$ cat src/rtl/mc_pkg.sv
`default_nettype none
// ============================================================================
//  Module      : mc_pkg
//  Description : Shared types and encodings for the multi-cycle RV32I control
//                FSM: state encoding, instruction classes, opcode values,
//                PC-source and writeback-select encodings, and the opcode to
//                class decoder.
//  Revision    : 1.0 - initial release
// ============================================================================
package mc_pkg;

   // Control FSM state. The numeric values are visible on state_o.
   typedef enum logic [2:0] {
      ST_FETCH  = 3'd0,
      ST_DECODE = 3'd1,
      ST_EXEC   = 3'd2,
      ST_MEM    = 3'd3,
      ST_WB     = 3'd4,
      ST_HALT   = 3'd5
   } state_e;

   // Instruction class, latched once per instruction in DECODE.
   typedef enum logic [3:0] {
      CLS_RTYPE   = 4'd0,
      CLS_IALU    = 4'd1,
      CLS_LOAD    = 4'd2,
      CLS_STORE   = 4'd3,
      CLS_BRANCH  = 4'd4,
      CLS_JAL     = 4'd5,
      CLS_JALR    = 4'd6,
      CLS_LUI     = 4'd7,
      CLS_AUIPC   = 4'd8,
      CLS_FENCE   = 4'd9,
      CLS_SYSTEM  = 4'd10,
      CLS_ILLEGAL = 4'd11
   } iclass_e;

   // RV32I major opcodes
   localparam logic [6:0] OPC_RTYPE  = 7'b0110011;
   localparam logic [6:0] OPC_IALU   = 7'b0010011;
   localparam logic [6:0] OPC_LOAD   = 7'b0000011;
   localparam logic [6:0] OPC_STORE  = 7'b0100011;
   localparam logic [6:0] OPC_BRANCH = 7'b1100011;
   localparam logic [6:0] OPC_JAL    = 7'b1101111;
   localparam logic [6:0] OPC_JALR   = 7'b1100111;
   localparam logic [6:0] OPC_LUI    = 7'b0110111;
   localparam logic [6:0] OPC_AUIPC  = 7'b0010111;
   localparam logic [6:0] OPC_FENCE  = 7'b0001111;
   localparam logic [6:0] OPC_SYSTEM = 7'b1110011;

   // PC next-value select
   localparam logic [1:0] PC_SRC_PLUS4 = 2'd0;  // PC + 4
   localparam logic [1:0] PC_SRC_IMM   = 2'd1;  // PC + imm
   localparam logic [1:0] PC_SRC_ALU   = 2'd2;  // ALU result & ~1

   // Register-file writeback select
   localparam logic [1:0] WB_SEL_ALU  = 2'd0;
   localparam logic [1:0] WB_SEL_LOAD = 2'd1;
   localparam logic [1:0] WB_SEL_PC4  = 2'd2;
   localparam logic [1:0] WB_SEL_IMM  = 2'd3;

   // Map a major opcode to its instruction class; unknown opcodes are ILLEGAL.
   function automatic iclass_e decode_class(input logic [6:0] opc);
      iclass_e cls;
      case (opc)
         OPC_RTYPE  : cls = CLS_RTYPE;
         OPC_IALU   : cls = CLS_IALU;
         OPC_LOAD   : cls = CLS_LOAD;
         OPC_STORE  : cls = CLS_STORE;
         OPC_BRANCH : cls = CLS_BRANCH;
         OPC_JAL    : cls = CLS_JAL;
         OPC_JALR   : cls = CLS_JALR;
         OPC_LUI    : cls = CLS_LUI;
         OPC_AUIPC  : cls = CLS_AUIPC;
         OPC_FENCE  : cls = CLS_FENCE;
         OPC_SYSTEM : cls = CLS_SYSTEM;
         default    : cls = CLS_ILLEGAL;
      endcase
      return cls;
   endfunction

endpackage
`default_nettype wire

$ cat src/rtl/mc_ctrl_br_cond.sv
`default_nettype none
// ============================================================================
//  Module      : br_cond
//  Description : Combinational RV32I branch-condition evaluator. Turns the
//                branch funct3 and the ALU comparison flags into a taken
//                decision, and flags the two reserved funct3 codes.
//  Ports       : funct3_i   - branch funct3 field
//                zero_i     - ALU result == 0 (src1 == src2 for SUB)
//                lt_i       - signed src1 < src2
//                ltu_i      - unsigned src1 < src2
//                taken_o    - branch condition holds
//                illegal_o  - funct3 is 010 or 011 (no such branch)
//  Revision    : 1.0 - initial release
// ============================================================================
module br_cond (
   input  logic [2:0] funct3_i,
   input  logic       zero_i,
   input  logic       lt_i,
   input  logic       ltu_i,
   output logic       taken_o,
   output logic       illegal_o
);

   always_comb begin
      taken_o   = 1'b0;
      illegal_o = 1'b0;
      case (funct3_i)
         3'b000  : taken_o = zero_i;    // BEQ
         3'b001  : taken_o = ~zero_i;   // BNE
         3'b100  : taken_o = lt_i;      // BLT
         3'b101  : taken_o = ~lt_i;     // BGE
         3'b110  : taken_o = ltu_i;     // BLTU
         3'b111  : taken_o = ~ltu_i;    // BGEU
         default : illegal_o = 1'b1;    // 010, 011 reserved
      endcase
   end

endmodule
`default_nettype wire

$ cat src/rtl/mc_ctrl.sv
`default_nettype none
// ============================================================================
//  Module      : mc_ctrl
//  Description : Multi-cycle control FSM for a single-issue RV32I datapath.
//                Sequences FETCH/DECODE/EXEC/MEM/WB, drives PC/IR/regfile
//                enables and datapath muxes, runs the data-memory req/ready
//                handshake with an optional timeout, evaluates branches and
//                counts retired instructions.
//  Ports       : clk, rst            - clock, synchronous active-high reset
//                opcode_i, funct3_i  - fields of the IR-held instruction
//                alu_zero_i/lt_i/ltu_i - ALU comparison flags
//                dmem_ready_i        - data memory completes access
//                ir_we_o, pc_we_o, pc_src_o       - fetch / PC control
//                alu_src1_sel_o, alu_src2_sel_o   - ALU operand muxes
//                rf_we_o, wb_sel_o                - register writeback
//                dmem_req_o, dmem_we_o            - data memory request
//                state_o, halted_o, illegal_o, bus_err_o - status
//                instret_o                        - retired instruction count
//  Revision    : 1.0 - initial release
// ============================================================================
module mc_ctrl
   import mc_pkg::*;
#(
   parameter int unsigned DMEM_TIMEOUT = 16,
   parameter int unsigned CNT_W        = 32
) (
   input  logic             clk,
   input  logic             rst,
   input  logic [6:0]       opcode_i,
   input  logic [2:0]       funct3_i,
   input  logic             alu_zero_i,
   input  logic             alu_lt_i,
   input  logic             alu_ltu_i,
   input  logic             dmem_ready_i,
   output logic             ir_we_o,
   output logic             pc_we_o,
   output logic [1:0]       pc_src_o,
   output logic             alu_src1_sel_o,
   output logic             alu_src2_sel_o,
   output logic             rf_we_o,
   output logic [1:0]       wb_sel_o,
   output logic             dmem_req_o,
   output logic             dmem_we_o,
   output logic [2:0]       state_o,
   output logic             halted_o,
   output logic             illegal_o,
   output logic             bus_err_o,
   output logic [CNT_W-1:0] instret_o
);

   // The wait counter only has to reach DMEM_TIMEOUT-1: the timeout fires on
   // the cycle the counter already shows that many earlier empty MEM cycles.
   localparam int unsigned TMO_W    = (DMEM_TIMEOUT < 2) ? 1 : $clog2(DMEM_TIMEOUT);
   localparam bit          TMO_EN   = (DMEM_TIMEOUT != 0);
   localparam int unsigned TMO_LASTI = (DMEM_TIMEOUT == 0) ? 0 : DMEM_TIMEOUT - 1;
   localparam logic [TMO_W-1:0] TMO_LAST = TMO_W'(TMO_LASTI);

   state_e             state_q,   state_d;
   iclass_e            class_q,   class_d;
   logic               illegal_q, illegal_d;
   logic               bus_err_q, bus_err_d;
   logic [TMO_W-1:0]   tmo_q,     tmo_d;
   logic [CNT_W-1:0]   instret_q, instret_d;
   logic               retire;

   logic               br_taken;
   logic               br_illegal;

   br_cond u_br_cond (
      .funct3_i  (funct3_i),
      .zero_i    (alu_zero_i),
      .lt_i      (alu_lt_i),
      .ltu_i     (alu_ltu_i),
      .taken_o   (br_taken),
      .illegal_o (br_illegal)
   );

   // ------------------------------------------------------------------------
   // Next-state and output decode
   // ------------------------------------------------------------------------
   always_comb begin
      state_d        = state_q;
      class_d        = class_q;
      illegal_d      = illegal_q;
      bus_err_d      = bus_err_q;
      tmo_d          = tmo_q;
      retire         = 1'b0;

      ir_we_o        = 1'b0;
      pc_we_o        = 1'b0;
      pc_src_o       = PC_SRC_PLUS4;
      alu_src1_sel_o = 1'b0;
      alu_src2_sel_o = 1'b0;
      rf_we_o        = 1'b0;
      wb_sel_o       = WB_SEL_ALU;
      dmem_req_o     = 1'b0;
      dmem_we_o      = 1'b0;

      // The datapath has no ALU output register, so the operand selection
      // chosen in EXEC is held through MEM (address) and WB (ALU writeback).
      if (state_q == ST_EXEC || state_q == ST_MEM || state_q == ST_WB) begin
         alu_src1_sel_o = (class_q == CLS_AUIPC);
         alu_src2_sel_o = !(class_q == CLS_RTYPE || class_q == CLS_BRANCH);
      end

      case (state_q)
         ST_FETCH: begin
            ir_we_o = 1'b1;
            state_d = ST_DECODE;
         end

         ST_DECODE: begin
            class_d = decode_class(opcode_i);
            if (class_d == CLS_ILLEGAL) begin
               illegal_d = 1'b1;
               state_d   = ST_HALT;
            end else if (class_d == CLS_SYSTEM) begin
               state_d   = ST_HALT;
            end else begin
               state_d   = ST_EXEC;
            end
         end

         ST_EXEC: begin
            case (class_q)
               CLS_BRANCH: begin
                  if (br_illegal) begin
                     illegal_d = 1'b1;
                     state_d   = ST_HALT;
                  end else begin
                     pc_we_o  = 1'b1;
                     pc_src_o = br_taken ? PC_SRC_IMM : PC_SRC_PLUS4;
                     retire   = 1'b1;
                     state_d  = ST_FETCH;
                  end
               end
               CLS_FENCE: begin
                  pc_we_o = 1'b1;
                  retire  = 1'b1;
                  state_d = ST_FETCH;
               end
               CLS_LOAD, CLS_STORE: state_d = ST_MEM;
               default:             state_d = ST_WB;
            endcase
         end

         ST_MEM: begin
            dmem_req_o = 1'b1;
            dmem_we_o  = (class_q == CLS_STORE);
            // Ready is tested first so a completion on the timeout cycle wins.
            if (dmem_ready_i) begin
               tmo_d = '0;
               if (class_q == CLS_STORE) begin
                  pc_we_o = 1'b1;
                  retire  = 1'b1;
                  state_d = ST_FETCH;
               end else begin
                  state_d = ST_WB;
               end
            end else if (TMO_EN) begin
               if (tmo_q == TMO_LAST) begin
                  bus_err_d = 1'b1;
                  tmo_d     = '0;
                  state_d   = ST_HALT;
               end else begin
                  tmo_d = tmo_q + 1'b1;
               end
            end
         end

         ST_WB: begin
            rf_we_o = 1'b1;
            pc_we_o = 1'b1;
            case (class_q)
               CLS_LOAD:           wb_sel_o = WB_SEL_LOAD;
               CLS_JAL, CLS_JALR:  wb_sel_o = WB_SEL_PC4;
               CLS_LUI:            wb_sel_o = WB_SEL_IMM;
               default:            wb_sel_o = WB_SEL_ALU;
            endcase
            case (class_q)
               CLS_JAL:  pc_src_o = PC_SRC_IMM;
               CLS_JALR: pc_src_o = PC_SRC_ALU;
               default:  pc_src_o = PC_SRC_PLUS4;
            endcase
            retire  = 1'b1;
            state_d = ST_FETCH;
         end

         ST_HALT: state_d = ST_HALT;

         // Unused encodings can only appear through an upset; park safely.
         default: state_d = ST_HALT;
      endcase

      instret_d = retire ? instret_q + CNT_W'(1) : instret_q;
   end

   // ------------------------------------------------------------------------
   // State registers
   // ------------------------------------------------------------------------
   always_ff @(posedge clk) begin
      if (rst) begin
         state_q   <= ST_FETCH;
         class_q   <= CLS_RTYPE;
         illegal_q <= 1'b0;
         bus_err_q <= 1'b0;
         tmo_q     <= '0;
         instret_q <= '0;
      end else begin
         state_q   <= state_d;
         class_q   <= class_d;
         illegal_q <= illegal_d;
         bus_err_q <= bus_err_d;
         tmo_q     <= tmo_d;
         instret_q <= instret_d;
      end
   end

   assign state_o   = state_q;
   assign halted_o  = (state_q == ST_HALT);
   assign illegal_o = illegal_q;
   assign bus_err_o = bus_err_q;
   assign instret_o = instret_q;

endmodule
`default_nettype wire

$ cat config.mk
export PLATFORM = asap7
export DESIGN_NAME = mc_ctrl
export DESIGN_NICKNAME = d
export VERILOG_FILES = /design/src/rtl/mc_pkg.sv /design/src/rtl/mc_ctrl_br_cond.sv /design/src/rtl/mc_ctrl.sv
export SDC_FILE = /design/constraint.sdc
export NUM_CORES = 1
export LEC_CHECK = 0
export BUFFER_PORTS_ARGS = -buffer_cell BUFx2_ASAP7_75t_R
export CAP_MARGIN = 10
export CORE_MARGIN = 1
export CORE_UTILIZATION = 51
export CORNER = TC
export CTS_CLUSTER_DIAMETER = 8
export DETAILED_ROUTE_END_ITERATION = 8
export PLACE_DENSITY = 0.8
export SYNTH_ARGS = -nofsm -noshare
export SYNTH_HDL_FRONTEND = slang
export SYNTH_SLANG_ARGS = --single-unit
$ cat constraint.sdc
# times in ps, capacitances in fF
create_clock -name clk -period 337 [get_ports clk]
set_input_delay 0 -clock clk [delete_from_list [all_inputs] [get_ports clk]]
set_output_delay 0 -clock clk [all_outputs]
set_load 10 [all_outputs]
==> metrics.md <==
| Metric | Value |
|---|---|
| Final cycle utilization of the critical path | `97.5%` |
| Via count of the first global-routing pass | `3444` |
| Yosys cell types | `36` |
| Drt first pass iters | `3` |
| Power density relative to cell area | `7230 nW/um^2` |
| Post-synth top cells | `67 x INVx1_ASAP7_75t_R, 45 x DFFHQNx1_ASAP7_75t_R, 23 x OA21x2_ASAP7_75t_R` |
| Number of synthesized register bits | `45` |
| Total Neg Setup Slack | `0 ps` |
| Worst endpoint data arrival time | `373 ps` |
| Final antenna-violating net count | `0` |
| Via count normalized by instance count | `7.09` |
| TritonCTS clock tree | `done` |
| Fraction of final layout cells with drive strength greater than 1 | `40.2%` |
| Peak per-stage delay on the critical path | `68 ps` |
| Post-CTS Setup Bufs | `0` |
| Sequence of cells on the critical path | `OR4x1, BUFx3, NOR3x1, AND3x1, AO32x1, AND4x1, OR2x2` |
| Reg clk slew, reported paths | `39 ps` |
| Die Footprint | `128 sq um` |
| Clock root cell | `BUFx2_ASAP7_75t_R` |
| Post-placement worst setup slack | `17.0 ps` |
| Post-synthesis instance area | `44.4 sq um` |
| Run status | `finished clean` |
| Total placed instance area | `51.4 sq um` |
| Buf+Inv Stages, Crit Path | `1` |
| RSZ-0062 raised after global routing | `false` |
| Maximum number of pins on one net before global-route repair | `27` |
| Number of clock buffers inserted by TritonCTS | `5` |
| Most instantiated flip-flop cell in the synthesis netlist | `DFFHQNx1_ASAP7_75t_R` |
| Area growth from synthesis to layout | `18.8%` |
| Category of the worst setup path capture point | `flip-flop` |
| Wire length of the first global-routing pass | `1510 um` |
| H-tree levels | `2` |
| Cell Rows | `34` |
| Final Max Slew Viols | `0` |
| Cell count after synthesis | `374` |
| All-Layer GR Usage | `8.87%` |
| DIE WIDTH | `11.3 um` |
| Critical path class | `reg -> reg` |
| Number of maximum-capacitance violations | `0` |
| Detailed-route via count | `3730` |
| Cell with the most instances after synthesis | `INVx1_ASAP7_75t_R` |
| Share of the synthesized area in the top cell type | `29.5%` |
| Height of the chip | `11.3 um` |
| Final routed wire length divided by cell count | `1.71 um` |
| Min cycle time layout | `329 ps` |
| Worst clock skew on the final layout | `5.13 ps` |
| Worst Setup Start Kind | `flip-flop` |
| Layout fillers | `474` |
| Hpwl dp | `687 um` |
| Ports placed on the boundary | `65` |
| Core region area | `85.3 sq um` |
| Hold/Removal Path Class | `in -> reg` |
| Number of remaining DRC errors | `0` |
| Number of hold violations in the final report | `0` |
| Max IR drop VDD | `0.00322 V` |
| Critical Path Slowest Stage Cell | `DFFHQNx1_ASAP7_75t_R` |
| Final instance area | `52.8 sq um` |
| Proportion of synthesized chip area in sequential cells | `29.5%` |
| Number of warnings printed during yosys synthesis | `1` |
| # setup viols final | `0` |
| Leakage power | `0.0494 uW` |
| Total congestion overflow after global routing | `0` |
| Power Total | `381 uW` |
| Maximum net fanout on the critical path | `12` |
| Final setup slack of the worst path | `8.45 ps` |
| Max frequency | `3040 MHz` |
| Cell type contributing the most total cell area after synthesis | `DFFHQNx1_ASAP7_75t_R` |
| Worst slew pin tran | `116 ps` |
| Critical path required time | `381 ps` |
| Nets@finish | `474` |
| Max_slew headroom | `63.6%` |
| Register-to-register setup slack | `8 ps` |
| Wirelength, routed | `900 um` |
| Violation count after the first detailed-route iteration | `78` |
| Starting density of the core | `52.1%` |
| Clock latency on the worst-skew pair | `56 ps` |
| CTS sink count | `45` |
| Port Buffer Count | `64` |
| Synth Area per Inst | `0.119 sq um` |
| FFs w/ async S/R, synth | `0%` |
| Post-synth net total | `390` |
| Weighted congestion at the end of routability-driven global placement | `0.544` |
| Count of antenna diodes in the layout | `0` |
| Main area contributors after synthesis | `DFFHQNx1_ASAP7_75t_R 30%, INVx1_ASAP7_75t_R 6.6%, OA21x2_ASAP7_75t_R 5.3%` |
| Kind of cell adding the most delay to the critical path | `simple AND/OR/NAND/NOR gates` |
| Max Buffers Root-to-Sink | `2` |
cells by family after synthesis:
group / Yosys count / share of synthesized area [%]
AND/OR/NAND/NOR: 139 / 29.8
AO/OA/AOI/OAI: 95 / 27.7
buffers and inverters: 87 / 10.1
flip-flops: 45 / 29.5
XOR/XNOR: 8 / 2.89
timing repair:
action / 4_1_cts / 5_1_grt
resized for setup: 1 / 1
hold buffers: 10 / 1
endpoints found under the setup margin: 1 / 1
endpoints found under the hold margin: 14 / 1
area by class of cell:
class | count | area [sq um] | area share (%)
Clock buffer | 7 | 0.554 | 1.05
Inverter | 69 | 3.09 | 5.85
Multi-Input combinational cell | 242 | 26.8 | 50.8
Sequential cell | 45 | 13.1 | 24.9
Tap cell | 68 | 1.98 | 3.76
Timing Repair Buffer | 95 | 7.23 | 13.7
worst paths after layout:
path                              startpoint            end  depth (start not counted)
worst max-delay path            instret_o[3]  instret_o[12]                          7
worst min-delay path                     rst  instret_o[11]                          4
worst max register to register  instret_o[3]  instret_o[12]                          7
worst min register to register  instret_o[6]   instret_o[6]                          1
tightest hold or removal path: cells and delay by family:
kind | cells | cell delay, ps
AO/OA/AOI/OAI | 1 | 16
buffers and inverters | 3 | 64
layer usage:
metal | part of all wire [%] | global-route usage, % | wire, um
M2 | 36 | 19.4 | 324
M3 | 49 | 18.2 | 442
M4 | 10 | 2.86 | 92
M5 | 4.4 | 2.63 | 40
M6 | 0 | 0 | 0
M7 | 0 | 0 | 0
placed cells by master (no fill, tap or decap), drive strengths merged, types with 4 or more instances in the layout:
cell | synthesis | routed
OR2 | 15 | 15
AOI21 | 9 | 9
BUF | 18 | 102
DFFHQN | 45 | 45
OA21 | 23 | 23
AND4 | 16 | 16
NOR2 | 16 | 16
NAND2 | 9 | 9
AND2 | 13 | 13
OR5 | 8 | 8
AO21 | 16 | 16
AOI211 | 9 | 9
OA211 | 6 | 6
XNOR2 | 6 | 6
OR3 | 17 | 17
AND5 | 4 | 4
AO221 | 4 | 4
OR4 | 18 | 18
INV | 69 | 69
OAI21 | 7 | 7
AO32 | 4 | 4
AND3 | 20 | 20
OA31 | 10 | 10
stage by stage:
stage                     hold slack [ps]  instances  utilization (%)
after detailed placement             46.5        508             60.3
after CTS                           0.557        525             61.8
final                                7.40        526             61.9
after global placement               46.3        508             60.3
after global routing                 10.4        526             61.9
after floorplan                      25.6        374                -
report_power, final:
| group | internal (uW) | switching [uW] | total (uW) |
|---|---|---|---|
| sequential | 168 | 8.16 | 176 |
| clock | 23.5 | 49.1 | 72.6 |
| combinational | 48.6 | 84.1 | 133 |
| total | 240 | 141 | 381 |
state kept, by name, summed over array words and instances (netlist names):
signal and count:
illegal_o 1, instret_o 32, tmo_q 4, state_o 3, class_q 4, bus_err_o 1
Note: power is estimated with default switching activity, not from simulation.
